[config.mk]
export PLATFORM = ihp-sg13g2
export DESIGN_NAME = mem_arbiter
export DESIGN_NICKNAME = d
export VERILOG_FILES = /design/src/rtl/mem_arbiter.sv
export SDC_FILE = /design/constraint.sdc
export NUM_CORES = 1
export LEC_CHECK = 0
export ABC_CLOCK_PERIOD_IN_PS = 1300
export BUFFER_PORTS_ARGS = -buffer_cell sg13g2_buf_2
export CORE_AREA = 20 20 83 86
export DETAILED_ROUTE_END_ITERATION = 6
export DIE_AREA = 0 0 103 106
export PLACE_DENSITY = 0.66
export SLEW_MARGIN = 40
export SYNTH_ARGS = -nofsm -noshare
export SYNTH_HDL_FRONTEND = slang
export SYNTH_SLANG_ARGS = --single-unit
[constraint.sdc]
create_clock -name clk -period 1.3 [get_ports clk]
set_input_delay 0.13 -clock clk [delete_from_list [all_inputs] [get_ports clk]]
set_output_delay 0.13 -clock clk [all_outputs]
set_load 0.02 [all_outputs]
[src/rtl/mem_arbiter.sv]
// Single-port RAM arbiter between the CPU datapath and the loader/debug port.
// Combinational same-cycle grants, anti-starvation for the loader, locked loader bursts.
module mem_arbiter #(
    parameter int AW       = 5,
    parameter int DW       = 8,
    parameter int MAX_WAIT = 4
) (
    input  logic          clk,
    input  logic          R,
    input  logic          cpu_req,
    input  logic          cpu_we,
    input  logic [AW-1:0] cpu_addr,
    input  logic [DW-1:0] cpu_wdata,
    output logic          cpu_gnt,
    output logic          cpu_rvalid,
    output logic [DW-1:0] cpu_rdata,
    output logic          cpu_stall,
    input  logic          ld_req,
    input  logic          ld_we,
    input  logic          ld_lock,
    input  logic [AW-1:0] ld_addr,
    input  logic [DW-1:0] ld_wdata,
    output logic          ld_gnt,
    output logic          ld_rvalid,
    output logic [DW-1:0] ld_rdata,
    output logic          mem_en,
    output logic          mem_we,
    output logic [AW-1:0] mem_addr,
    output logic [DW-1:0] mem_wdata,
    input  logic [DW-1:0] mem_rdata
);

    localparam logic [3:0] MAX_WAIT_C = 4'(MAX_WAIT);

    logic [3:0]    wait_cnt_r;
    logic          lock_r;
    logic          rv_cpu_r;
    logic          rv_ld_r;
    logic          cpu_gnt_s;
    logic          ld_gnt_s;
    logic          mem_we_s;
    logic [AW-1:0] mem_addr_s;
    logic [DW-1:0] mem_wdata_s;

    // Grant priority: locked burst, starved loader, CPU, then loader.
    always_comb begin
        cpu_gnt_s = 1'b0;
        ld_gnt_s  = 1'b0;
        if (ld_req && (lock_r || (wait_cnt_r == MAX_WAIT_C))) begin
            ld_gnt_s = 1'b1;
        end else if (cpu_req) begin
            cpu_gnt_s = 1'b1;
        end else if (ld_req) begin
            ld_gnt_s = 1'b1;
        end else begin
            cpu_gnt_s = 1'b0;
            ld_gnt_s  = 1'b0;
        end
    end

    // RAM request mux; idle cycles drive zeros so the bus is quiet.
    always_comb begin
        mem_we_s    = 1'b0;
        mem_addr_s  = {AW{1'b0}};
        mem_wdata_s = {DW{1'b0}};
        case ({cpu_gnt_s, ld_gnt_s})
            2'b10: begin
                mem_we_s    = cpu_we;
                mem_addr_s  = cpu_addr;
                mem_wdata_s = cpu_wdata;
            end
            2'b01: begin
                mem_we_s    = ld_we;
                mem_addr_s  = ld_addr;
                mem_wdata_s = ld_wdata;
            end
            default: begin
                mem_we_s    = 1'b0;
                mem_addr_s  = {AW{1'b0}};
                mem_wdata_s = {DW{1'b0}};
            end
        endcase
    end

    // Loader starvation counter, saturating at the forced-win threshold.
    always_ff @(posedge clk or negedge R) begin
        if (!R) begin
            wait_cnt_r <= 4'd0;
        end else if (ld_gnt_s) begin
            wait_cnt_r <= 4'd0;
        end else if (ld_req && (wait_cnt_r != MAX_WAIT_C)) begin
            wait_cnt_r <= wait_cnt_r + 4'd1;
        end else begin
            wait_cnt_r <= wait_cnt_r;
        end
    end

    // Lock holds only while the loader keeps both req and lock asserted.
    always_ff @(posedge clk or negedge R) begin
        if (!R) begin
            lock_r <= 1'b0;
        end else begin
            lock_r <= ld_gnt_s & ld_lock;
        end
    end

    // Read-valid flags tag the returning RAM data with its owner.
    always_ff @(posedge clk or negedge R) begin
        if (!R) begin
            rv_cpu_r <= 1'b0;
            rv_ld_r  <= 1'b0;
        end else begin
            rv_cpu_r <= cpu_gnt_s & ~cpu_we;
            rv_ld_r  <= ld_gnt_s & ~ld_we;
        end
    end

    assign cpu_gnt    = cpu_gnt_s;
    assign ld_gnt     = ld_gnt_s;
    assign cpu_stall  = cpu_req & ~cpu_gnt_s;
    assign cpu_rvalid = rv_cpu_r;
    assign ld_rvalid  = rv_ld_r;
    assign cpu_rdata  = mem_rdata;
    assign ld_rdata   = mem_rdata;
    assign mem_en     = cpu_gnt_s | ld_gnt_s;
    assign mem_we     = mem_we_s;
    assign mem_addr   = mem_addr_s;
    assign mem_wdata  = mem_wdata_s;

endmodule

Word level (Yosys, flattened, before mapping)
Index checks and enable logic that the tools add are counted.
- $add $sub $neg: 1
- equality and inequality tests: 4
- mux-type cells: 10
- bitwise gates (word level): 8
- reductions and logical operators: 4
- operator list (cell ; count):
    case mux 8 bit (2 select lines) ; 1
    case mux 5 bit (2 select lines) ; 1
    2-to-1 mux 4 bit ; 2
    2-to-1 mux 1 bit ; 5
    adder 4 x 1 -> 4 bit, second input constant ; 1
    AND 1 bit ; 4
    equality test 4 x 3 -> 1 bit, second input constant ; 1
    inequality test 4 x 3 -> 1 bit, second input constant ; 1
    NOT 1 bit ; 3
    equality test 2 x 1 -> 1 bit, second input constant ; 1
    equality test 2 bit, second input constant ; 1
    logical AND 1 bit ; 2
    case mux 1 bit (2 select lines) ; 1
    nonzero test 2 bit ; 1
    logical OR 1 bit ; 1
    bitwise OR 1 bit ; 1
- register bits: 7
- output and inout port bits: 36
- word-level logic and storage cells: 31

Logic depth before layout (Yosys ltp)
Gate-level depths: netlist of the first run.
- word-level depth: 6
- gate-level depth with buffers: 6
- gate-level depth less buffers: 4

Worst setup path after synthesis of the first run
No wires, ideal clock.
- path kind: flip-flop to output port
- start: register lock_r
- end: output mem_addr[3]
- arrival: 0.871 ns
- setup slack: 0.299 ns
- cell stages (with the launch flop): 7
- path through: dfrbpq_1 nand2b_2 a21o_1 buf_4 a21oi_2 buf_8 a21o_1
- cells in the longest elaborated chain, start to end: 5
- ends and longest elaborated chain (element ; line ; source):
    start, declared ; 36 ; logic lock_r;
    start signal, assigned ; 103 ; lock_r <= ld_gnt_s & ld_lock;
    logical OR 1 bit * ; 49 ; if (ld_req && (lock_r || (wait_cnt_r == MAX_WAIT_C))) begin
    logical AND 1 bit * ; 49 ;
    2-to-1 mux 1 bit * ; 49 ;
    named net cpu_gnt ; 14 ; output logic cpu_gnt,
    equality test 2 x 1 -> 1 bit / equality test 2 bit (equally long branches) ; 66 ; case ({cpu_gnt_s, ld_gnt_s})
    case mux 5 bit (2 select lines) * ; 66 ;
    end, declared ; 28 ; output logic [AW-1:0] mem_addr,
Mark *: on every way through the listed nets, which the timed path passes. The rest lies on a longest branch.

Final worst setup path of the first run
- start: register lock_r
- end: output mem_wdata[5]
- cells in the longest elaborated chain, start to end: 5
- ends and longest elaborated chain (element ; line ; source):
    logical OR 1 bit * ; 49 ;
    logical AND 1 bit * ; 49 ;
    2-to-1 mux 1 bit ; 49 ;
    equality test 2 x 1 -> 1 bit / equality test 2 bit (equally long branches) ; 66 ;
    case mux 8 bit (2 select lines) * ; 66 ;
    end, declared ; 29 ; output logic [DW-1:0] mem_wdata,
Mark *: on every way between the ends. The rest lies on a longest branch, timed or not.

==> results by group, run 1 <==
Timing
  • Shortest clock period the worst path allows after layout: 1.21 ns
  • Relative max-transition margin: 94.9%
  • Final number of max-transition violations: 0
  • Worst Tran Pin Value: between 0.1 and 0.15 ns
  • Setup repair after global routing missed its margin: true
  • Final-layout worst hold slack: 0.0935 ns
  • Highest Clock Rate: approximately 830 MHz
  • Clk_skew: roughly 0.0020 ns
  • Number of max-fanout violations in the final report: 0
  • Fraction of the cycle the final worst path needs: between 90% and 100%
  • Fin Setup TNS: 0 ns
  • Final Hold Violating Endpoints: 0
  • Final number of setup-violating endpoints: 0
  • Fin worst setup slack: 0.0884 ns

Run
  • Max-cap violations: 0

Worst hold path
  • Tightest Hold Check Type: input pin to flip-flop
  • Hold Path End: ld_rvalid$_DFF_PN0_
  • Origin of the worst min-delay path: ld_we
  • Min-Delay Path Depth: 2

GRT
  • Via count of the first global-routing pass: 740
  • Global-route congestion overflow total: 0
  • Global-route wire length before repair: 4990 µm
  • Antenna violations before repair: 0
  • Aggregate global-route resource usage: roughly 4.3%
  • Pin count of the biggest net entering global routing: 8

Critical path
  • Startpoint class of the critical path: flip-flop
  • Destination of the worst register-to-register timing path: ld_rvalid$_DFF_PN0_
  • CP max-delay cell: a21o_2
  • Critical setup path kind: flip-flop to output pin
  • Worst Reg-to-Reg Cells: 5
  • Register-to-Register Setup Slack: around 0.36 ns
  • Endpoint kind of the worst setup timing path: output pin
  • Origin of the critical flop-to-flop path: wait_cnt_r[2]$_DFFE_PN0P_
  • Maximum fanout along the worst path: 7
  • Required time reported for the critical path endpoint: ~1.2 ns
  • Critical Path Max Stage Delay: ~0.19 ns
  • Cells traversed along the worst timing path: nand2b_2 > a21o_2 > a21oi_2 > buf_4 > a21o_1 > buf_2
  • Worst EP arrival: roughly 1.1 ns

Power and ir drop
  • Net load switching power: 168 µW
  • Leakage: 0.146 µW
  • Logic gate share of total power: between 30% and 40%
  • Largest vdd supply drop: approximately 1.1 mV
  • Switching portion of total power: roughly 26%
  • Portion of total power attributed to sequential cells: 52.2%
  • Overall power after layout: roughly 650 µW
  • Internal power: approximately 480 µW
  • Power density of the placed cells: about 410 nW/µm²
  • Clock Power Share: ~15%

Clocking
  • Clock edge transition at the registers on the reported setup and hold paths: 0.05 ns
  • Clock insertion delay at the later pin of the skew report: 0.15 ns
  • Max clock buf depth: 2
  • TritonCTS Sinks: 7
  • CTS HTree Levels: 1
  • CTS tree: built
  • Number of CTS-inserted buffers: 3
  • Master cell of the clock root buffer: buf_2

Die
  • Horizontal extent of the die: slightly above 100 µm
  • Die area: approximately 11000 µm²
  • Die Y: 106 µm
  • Number of I/O pins: 77
  • Initial Utilization: between 30% and 40%
  • Standard cell core area: about 3800 µm²
  • Tap Cells: 0
  • Total number of placement rows: 16

Logic synthesis
  • Syn nets: 126
  • Ys Warns: 1
  • Number of distinct library cell variants in the gate-level netlist after synthesis: 23
  • Most instantiated flip-flop cell in the synthesis netlist: dfrbpq_1
  • Number of flip-flops and latches in the synthesized netlist: 7
  • Syn Inst Count: between 80 and 90
  • Avg Synthesized Cell Area: between 10 and 15 µm²
  • Post-Synthesis Cell Area: ~1200 µm²
  • Part of the Yosys area used for sequential elements: between 20 and 30%

Drt
  • Routed wire length: roughly 3300 µm
  • 1st-pass router iterations: 4
  • Total number of vias: 677
  • DR DRC count: 0
  • Iter 0 DRT Violations: 31
  • DR WL/cell: around 26 µm
  • Detail Route Antenna Nets: 0
  • Mean number of vias per cell: roughly 5.2

Placement
  • Total placed instance area: about 1500 µm²
  • Input/output buffers: 52
  • Place WS: 0.154 ns
  • Post-DP HPWL: 2930 µm
  • Routability cong.: around 0.57

Run status
  • Run status: complete, no violations

Finish
  • Proportion of layout cells with a drive suffix above 1: ~51%
  • Area grow syn2layout: 36.2%
  • Total non-filler cell area in the finished layout: ~1600 µm²
  • Ant diodes: 0
  • Final net count: roughly 170
  • Fillers: around 250
==> cell usage in the layout (no fill, tap or decap), types with 2 or more instances in the layout <==
| cell type | netlist | routed |
|---|---|---|
| and2_1 | 3 | 2 |
| nor2_1 | 4 | 4 |
| buf_1 | 18 | 5 |
| buf_2 | 1 | 59 |
| inv_1 | 2 | 3 |
| o21ai_1 | 4 | 4 |
| and3_1 | 14 | 14 |
| nand2_1 | 2 | 2 |
| a21o_1 | 16 | 15 |
| dfrbpq_1 | 7 | 6 |
| nor2b_1 | 2 | 2 |
==> cell usage after synthesis, types with 2 or more instances <==
cell | count | share of area (%)
nand2_1 | 2 | 1.3
o21ai_1 | 4 | 3.1
and3_1 | 14 | 15
inv_1 | 2 | 0.94
a21o_1 | 16 | 18
buf_1 | 18 | 11
dfrbpq_1 | 7 | 30
nor2b_1 | 2 | 1.6
nor2_1 | 4 | 2.5
and2_1 | 3 | 2.4
==> layout make-up <==
class / instances / area [µm²] / share of cell area (%)
Inverter: 2 / 10.9 / 0.690
Timing Repair Buffer: 62 / 559 / 35.4
Clock buffer: 3 / 27.2 / 1.73
Sequential cell: 7 / 345 / 21.9
Multi-Input combinational cell: 55 / 630 / 39.9
Clock inverter: 1 / 5.44 / 0.345
==> worst max-delay path: cells and delay by family, from the launching register on <==
family	cells	cell delay, ns
simple gates	1	0.13
buf+inv	2	0.23
compound gates	3	0.40
flops	1	0.17
==> metal layers <==
layer | GRT usage (%) | up-vias | routed length, µm
Metal3 | 6.68 | 13 | 1530
Metal5 | 0 | - | 0
Metal2 | 10.9 | 295 | 1780
Metal1 | - | 369 | -
Metal4 | 0.138 | 0 | 29
==> state kept, by name (all words and copies together) (netlist names) <==
register    count
cpu_rvalid      1
ld_rvalid       1
wait_cnt_r      4
lock_r          1
==> how the worst max path moves through the flow <==
stage / slack [ns] / from / end
2_1_floorplan: 0.30 / lock_r$_DFF_PN0_ / mem_addr[3]
3_3_place_gp: 0.18 / wait_cnt_r[2]$_DFFE_PN0P_ / cpu_stall
3_5_place_dp: 0.15 / wait_cnt_r[0]$_DFFE_PN0P_ / mem_wdata[5]
4_1_cts: 0.002 / wait_cnt_r[0]$_DFFE_PN0P_ / mem_wdata[5]
5_1_grt: 0.001 / lock_r$_DFF_PN0_ / mem_wdata[4]
6_report: 0.09 / lock_r$_DFF_PN0_ / mem_wdata[5]
==> per-stage QoR <==
stage,utilization [%],instances
CTS,41.2,129
finish,41.8,130
global route,41.8,130
global placement,40.2,125
floorplan,-,85
detailed placement,40.2,125
==> timing repair <==
item | 4_1_cts | 5_1_grt
hold buffers | 0 | 0
pin swaps | 1 | 2
gates resized for setup | 1 | 7
setup buffers | 0 | 1
endpoints found under the setup margin | 11 | 11
==> power groups by stage <==
| stage | Combinational, µW | Clock [µW] | Sequential (µW) |
|---|---|---|---|
| after floorplan | 148 | 0 | 339 |
| final | 214 | 96.7 | 338 |
| after CTS | 211 | 99.8 | 337 |
| after global placement | 206 | 0 | 341 |
| after detailed placement | 210 | 0 | 340 |
| after global routing | 234 | 110 | 340 |
==> logic make-up (layout without fill, tap and decap cells) <==
logic type / Yosys count / count (layout) / synth area share (%)
buffers and inverters: 23 / 68 / 16.3
flip-flops: 7 / 7 / 29.6
multiplexers: 1 / 1 / 1.57
AO/OA/AOI/OAI: 22 / 22 / 22.7
AND/OR/NAND/NOR: 32 / 32 / 29.8
(Power assumes the default switching activity.)
==> run 2: changes to the inputs <==
--- a/config.mk
+++ b/config.mk
@@ -10,7 +10,7 @@
 export CORE_AREA = 20 20 83 86
 export DETAILED_ROUTE_END_ITERATION = 6
 export DIE_AREA = 0 0 103 106
-export PLACE_DENSITY = 0.66
+export PLACE_DENSITY = 0.7
 export SLEW_MARGIN = 40
 export SYNTH_ARGS = -nofsm -noshare
 export SYNTH_HDL_FRONTEND = slang
==> results by group, run 2 (synthesis gave the netlist of run 1 again) <==
Drt
  • Detail Route Antenna Nets: 0
  • DR DRC count: 0
  • Routed wire length: between 3000 and 4000 µm
  • 1st-pass router iterations: 4
  • DR WL/cell: between 20 and 30 µm
  • Total number of vias: 706
  • Iter 0 DRT Violations: 44
  • Mean number of vias per cell: approximately 5.4

Finish
  • Total non-filler cell area in the finished layout: ~1600 µm²
  • Final net count: around 170
  • Number of flip-flops under the largest register name: 4
  • Leading cell types in the layout, fill and taps excluded: buf_2 (59), a21o_1 (15), and3_1 (14)
  • Register name with the most flops: wait_cnt_r
  • Proportion of layout cells with a drive suffix above 1: 50.4%
  • Most frequent standard cell in the layout excluding fill and tap cells: buf_2
  • Area grow syn2layout: 36.8%
  • Ant diodes: 0

GRT
  • Pin count of the biggest net entering global routing: 9
  • Antenna violations before repair: 0
  • Via count of the first global-routing pass: between 700 and 800
  • Global-route wire length before repair: 5180 µm
  • Global-route congestion overflow total: 0
  • Aggregate global-route resource usage: under 10%

Critical path
  • Destination of the worst register-to-register timing path: cpu_rvalid$_DFF_PN0_
  • Origin of the critical flop-to-flop path: lock_r$_DFF_PN0_
  • Startpoint class of the critical path: flip-flop
  • Critical Path Max Stage Delay: 0.18 ns
  • Worst EP arrival: between 1 and 1.5 ns
  • Endpoint kind of the worst setup timing path: output pin
  • Cells traversed along the worst timing path: nand2b_2 > a21o_2 > a21oi_2 > buf_2 > a21o_1 > buf_2
  • Timing endpoint of the critical path: mem_addr[3]
  • CP max-delay cell: dfrbpq_1
  • Worst Reg-to-Reg Cells: 5
  • Register-to-Register Setup Slack: roughly 0.39 ns
  • Most used cell along the critical path: buf_2
  • Maximum fanout along the worst path: 5
  • Critical Path Start: lock_r$_DFF_PN0_
  • Required time reported for the critical path endpoint: 1.17 ns
  • Critical setup path kind: flip-flop to output pin

Run
  • Max-cap violations: 0

Placement
  • Post-DP HPWL: approximately 3000 µm
  • Total placed instance area: about 1500 µm²
  • Place WS: around 0.17 ns
  • Input/output buffers: 52
  • Routability cong.: between 0.5 and 0.6

Power and ir drop
  • Leakage: 0.143 µW
  • Largest vdd supply drop: around 1.8 mV
  • Power density of the placed cells: roughly 410 nW/µm²

Timing
  • Highest Clock Rate: 816 MHz
  • Number of max-fanout violations in the final report: 0
  • Relative max-transition margin: 94.4%
  • Final Hold Violating Endpoints: 0
  • Final number of max-transition violations: 0
  • Shortest clock period the worst path allows after layout: about 1.2 ns
  • Setup repair after global routing missed its margin: true
  • Final number of setup-violating endpoints: 0
  • Clk_skew: between 0.004 and 0.005 ns
  • Worst Tran Pin Value: around 0.14 ns
  • Fraction of the cycle the final worst path needs: 94.3%
  • Fin worst setup slack: 0.0738 ns

Clocking
  • TritonCTS Sinks: 7
  • Max clock buf depth: 2
  • Master cell of the clock root buffer: buf_2
  • Clock insertion delay at the later pin of the skew report: ~0.15 ns
  • Number of CTS-inserted buffers: 3
  • CTS tree: built
  • CTS HTree Levels: 1
  • Hold-fix buffer count after cts: 0
  • Clock edge transition at the registers on the reported setup and hold paths: around 0.040 ns

Die
  • Die area: between 10000 and 15000 µm²
  • Initial Utilization: roughly 30%
  • Horizontal extent of the die: around 100 µm
  • Tap Cells: 0
  • Number of I/O pins: 77
  • Standard cell core area: ~3800 µm²
  • Total number of placement rows: 16
  • Die Y: ~110 µm

Worst hold path
  • Tightest Hold Check Type: input pin to flip-flop
  • Min-Delay Path Depth: 2

Run status
  • Run status: complete, no violations
## run 2: cell count changes in the layout (fill, tap and decap cells not counted)
cell      previous run  this run
dfrbpq_1             6         5
and2_1               2         3
buf_1                5         6
dfrbpq_2             1         2
and2_2               1         0
## run 2: final cells by class
type	count	area (µm²)
multi-input combinational	55	628
sequential	7	347
inverter	2	10.9
clock buffer	3	27.2
fill	263	2190
clock inverter	1	5.44
timing repair buffer	63	566
## run 2: power by group
part	switching, µW	internal (µW)	total, µW
registers	16.5	324	341
logic	107	110	217
clock network	50.8	47.9	98.8
total	174	482	657
## run 2: what timing repair did
action	CTS	global route
gates resized for setup	1	8
cloned	0	0
pin swaps	0	1
setup endpoints to repair	1	15
endpoints found under the hold margin	0	0
setup buffers	0	3
## run 2: worst min path at each step
stage / from / end
final: cpu_we / cpu_rvalid$_DFF_PN0_
after global routing: ld_we / ld_rvalid$_DFF_PN0_
after CTS: cpu_we / cpu_rvalid$_DFF_PN0_
after detailed placement: cpu_we / cpu_rvalid$_DFF_PN0_
after global placement: cpu_we / cpu_rvalid$_DFF_PN0_
after floorplan: cpu_we / cpu_rvalid$_DFF_PN0_
## run 2: through the flow
stage / std cells / hold slack, ns / setup TNS, ns / utilization, % / total power, µW
CTS: 128 / 0.0922 / 0 / 40.9 / 649
global route: 131 / 0.0870 / -0.0338 / 42.0 / 690
global placement: 124 / 0.252 / 0 / 40.0 / 543
detailed placement: 124 / 0.254 / 0 / 40.0 / 549
floorplan: 85 / 0.180 / 0 / - / 487
finish: 131 / 0.0970 / 0 / 42.0 / 657
## run 2: layer usage
layer	GRT usage, %	wire, µm	vias up
Metal1	-	-	372
Metal2	11.4	1910	315
Metal3	7.08	1500	17
Metal4	0.138	40	2
Metal5	0	14	-
## run 2: critical path, delay by kind of cell, from the launching register on
family / cells / cell delay, ns
AOI/OAI and AO/OA: 3 / 0.40
and+or+nand+nor: 1 / 0.14
DFF: 1 / 0.18
buffers and inverters: 2 / 0.23
==> run 3: changes to the inputs <==
--- a/config.mk
+++ b/config.mk
@@ -11,6 +11,7 @@
 export DETAILED_ROUTE_END_ITERATION = 6
 export DIE_AREA = 0 0 103 106
 export PLACE_DENSITY = 0.7
+export REMOVE_ABC_BUFFERS = 1
 export SLEW_MARGIN = 40
 export SYNTH_ARGS = -nofsm -noshare
 export SYNTH_HDL_FRONTEND = slang
==> results by group, run 3 (synthesis gave the netlist of run 1 again) <==
Die
  • Tap Cells: 0
  • Standard cell core area: approximately 3800 µm²
  • Die area: 10900 µm²
  • Initial Utilization: a little under a third
  • Number of I/O pins: 77
  • Die Y: 106 µm
  • Total number of placement rows: 16
  • Horizontal extent of the die: roughly 100 µm

Drt
  • Routed wire length: 3440 µm
  • Detail Route Antenna Nets: 0
  • 1st-pass router iterations: 3
  • DR WL/cell: about 27 µm
  • DR DRC count: 0
  • Iter 0 DRT Violations: 24
  • Total number of vias: 679
  • Mean number of vias per cell: 5.35

Timing
  • Number of max-fanout violations in the final report: 0
  • Relative max-transition margin: 94.2%
  • Fin worst setup slack: around 0.076 ns
  • Worst Tran Pin Value: about 0.15 ns
  • Setup repair after global routing missed its margin: true
  • Final Hold Violating Endpoints: 0
  • Fraction of the cycle the final worst path needs: between 90 and 100%
  • Shortest clock period the worst path allows after layout: roughly 1.2 ns
  • Clk_skew: roughly 0.0042 ns
  • Final-layout worst hold slack: between 0.09 and 0.1 ns
  • Final number of max-transition violations: 0
  • Highest Clock Rate: around 800 MHz
  • Final number of setup-violating endpoints: 0

Clocking
  • TritonCTS Sinks: 7
  • Max clock buf depth: 2
  • Clock insertion delay at the later pin of the skew report: approximately 0.15 ns
  • Number of cells upsized or downsized after cts: 0
  • CTS HTree Levels: 1
  • Clock edge transition at the registers on the reported setup and hold paths: roughly 0.050 ns
  • Hold-fix buffer count after cts: 0
  • Master cell of the clock root buffer: buf_2
  • Post-CTS Setup Bufs: 0
  • CTS tree: built
  • Number of CTS-inserted buffers: 3

Critical path
  • Endpoint kind of the worst setup timing path: output pin
  • Maximum fanout along the worst path: 8
  • Path length in cells of the critical path: 6
  • Destination of the worst register-to-register timing path: ld_rvalid$_DFF_PN0_
  • Critical setup path kind: flip-flop to output pin
  • WP buf/inv: 2
  • Worst Reg-to-Reg Cells: 5
  • Timing endpoint of the critical path: cpu_stall
  • Critical Path Start: wait_cnt_r[2]$_DFFE_PN0P_
  • Cell family with the largest share of critical-path delay: simple AND/OR/NAND/NOR gates
  • Startpoint class of the critical path: flip-flop
  • Worst EP arrival: between 1 and 1.5 ns
  • Cells traversed along the worst timing path: nor2b_1 > a21o_1 > buf_2 > and2_1 > and2_1 > buf_2
  • Required time reported for the critical path endpoint: approximately 1.2 ns
  • Critical Path Max Stage Delay: about 0.21 ns
  • Origin of the critical flop-to-flop path: wait_cnt_r[2]$_DFFE_PN0P_
  • CP max-delay cell: dfrbpq_1
  • Register-to-Register Setup Slack: ~0.33 ns

Finish
  • Area grow syn2layout: 34.3%
  • Ant diodes: 0
  • Leading cell types in the layout, fill and taps excluded: buf_2 (57), a21o_1 (16), and3_1 (14)
  • Core occupancy in the finished layout: between 40 and 50%
  • Final standard cell count with taps included and fillers excluded: between 100 and 150
  • Proportion of layout cells with a drive suffix above 1: 49.6%
  • Register name with the most flops: wait_cnt_r
  • Number of flip-flops under the largest register name: 4
  • Final net count: 169
  • Most frequent standard cell in the layout excluding fill and tap cells: buf_2

GRT
  • Metal4 GRT Util: 0%
  • Pin count of the biggest net entering global routing: 9
  • Global-route congestion overflow total: 0
  • Metal3 usage: under 10%
  • Most crowded layer after global routing: Metal2
  • Via count of the first global-routing pass: about 740
  • Aggregate global-route resource usage: under 10%
  • Global-route wire length before repair: 5060 µm
  • Global Route Metal2 Usage: about a tenth
  • Antenna violations before repair: 0

Power and ir drop
  • Overall power after layout: about 650 µW
  • Power density of the placed cells: 417 nW/µm²
  • Leakage: roughly 0.15 µW
  • Largest vdd supply drop: 2.71 mV

Worst hold path
  • Tightest Hold Check Type: input pin to flip-flop
  • Min-Delay Path Depth: 2

Placement
  • Input/output buffers: 52
  • Routability cong.: ~0.64
  • Post-DP HPWL: 2970 µm
  • Place WS: between 0.15 and 0.2 ns
  • Placed instance count: 123

Run
  • Max-cap violations: 0

Run status
  • Run status: complete, no violations
[run 3: where the power goes]
group          total [µW]  switching, µW  internal, µW
Combinational         212            105           107
Clock                98.9           50.9          47.9
Sequential            337           14.3           323
Total                 648            170           477
[run 3: worst min path at each step]
stage	start	end	slack, ns
after global placement	cpu_we	cpu_rvalid$_DFF_PN0_	0.25
after global routing	cpu_we	cpu_rvalid$_DFF_PN0_	0.08
final	cpu_we	cpu_rvalid$_DFF_PN0_	0.09
after CTS	cpu_we	cpu_rvalid$_DFF_PN0_	0.09
after floorplan	cpu_we	cpu_rvalid$_DFF_PN0_	0.18
after detailed placement	cpu_we	cpu_rvalid$_DFF_PN0_	0.25
[run 3: through the flow]
step	area, µm²	TNS [ns]
2_1_floorplan	980	0
3_3_place_gp	1500	0
3_5_place_dp	1500	0
4_1_cts	1530	0
5_1_grt	1550	-0.00160
6_report	1550	0
[run 3: routing by layer]
layer	wire, µm	vias to the layer above	share of wire [%]
Metal1	-	364	-
Metal2	1800	313	52
Metal3	1640	2	48
Metal4	3	0	0.087
Metal5	0	-	0
[run 3: layout make-up]
type | instances | area, µm²
clock buffers | 3 | 27.2
clock inverters | 1 | 5.44
fillers | 251 | 2220
inverters | 2 | 10.9
multi-input cells | 55 | 626
flip-flops and latches | 7 | 345
repair buffers | 59 | 541
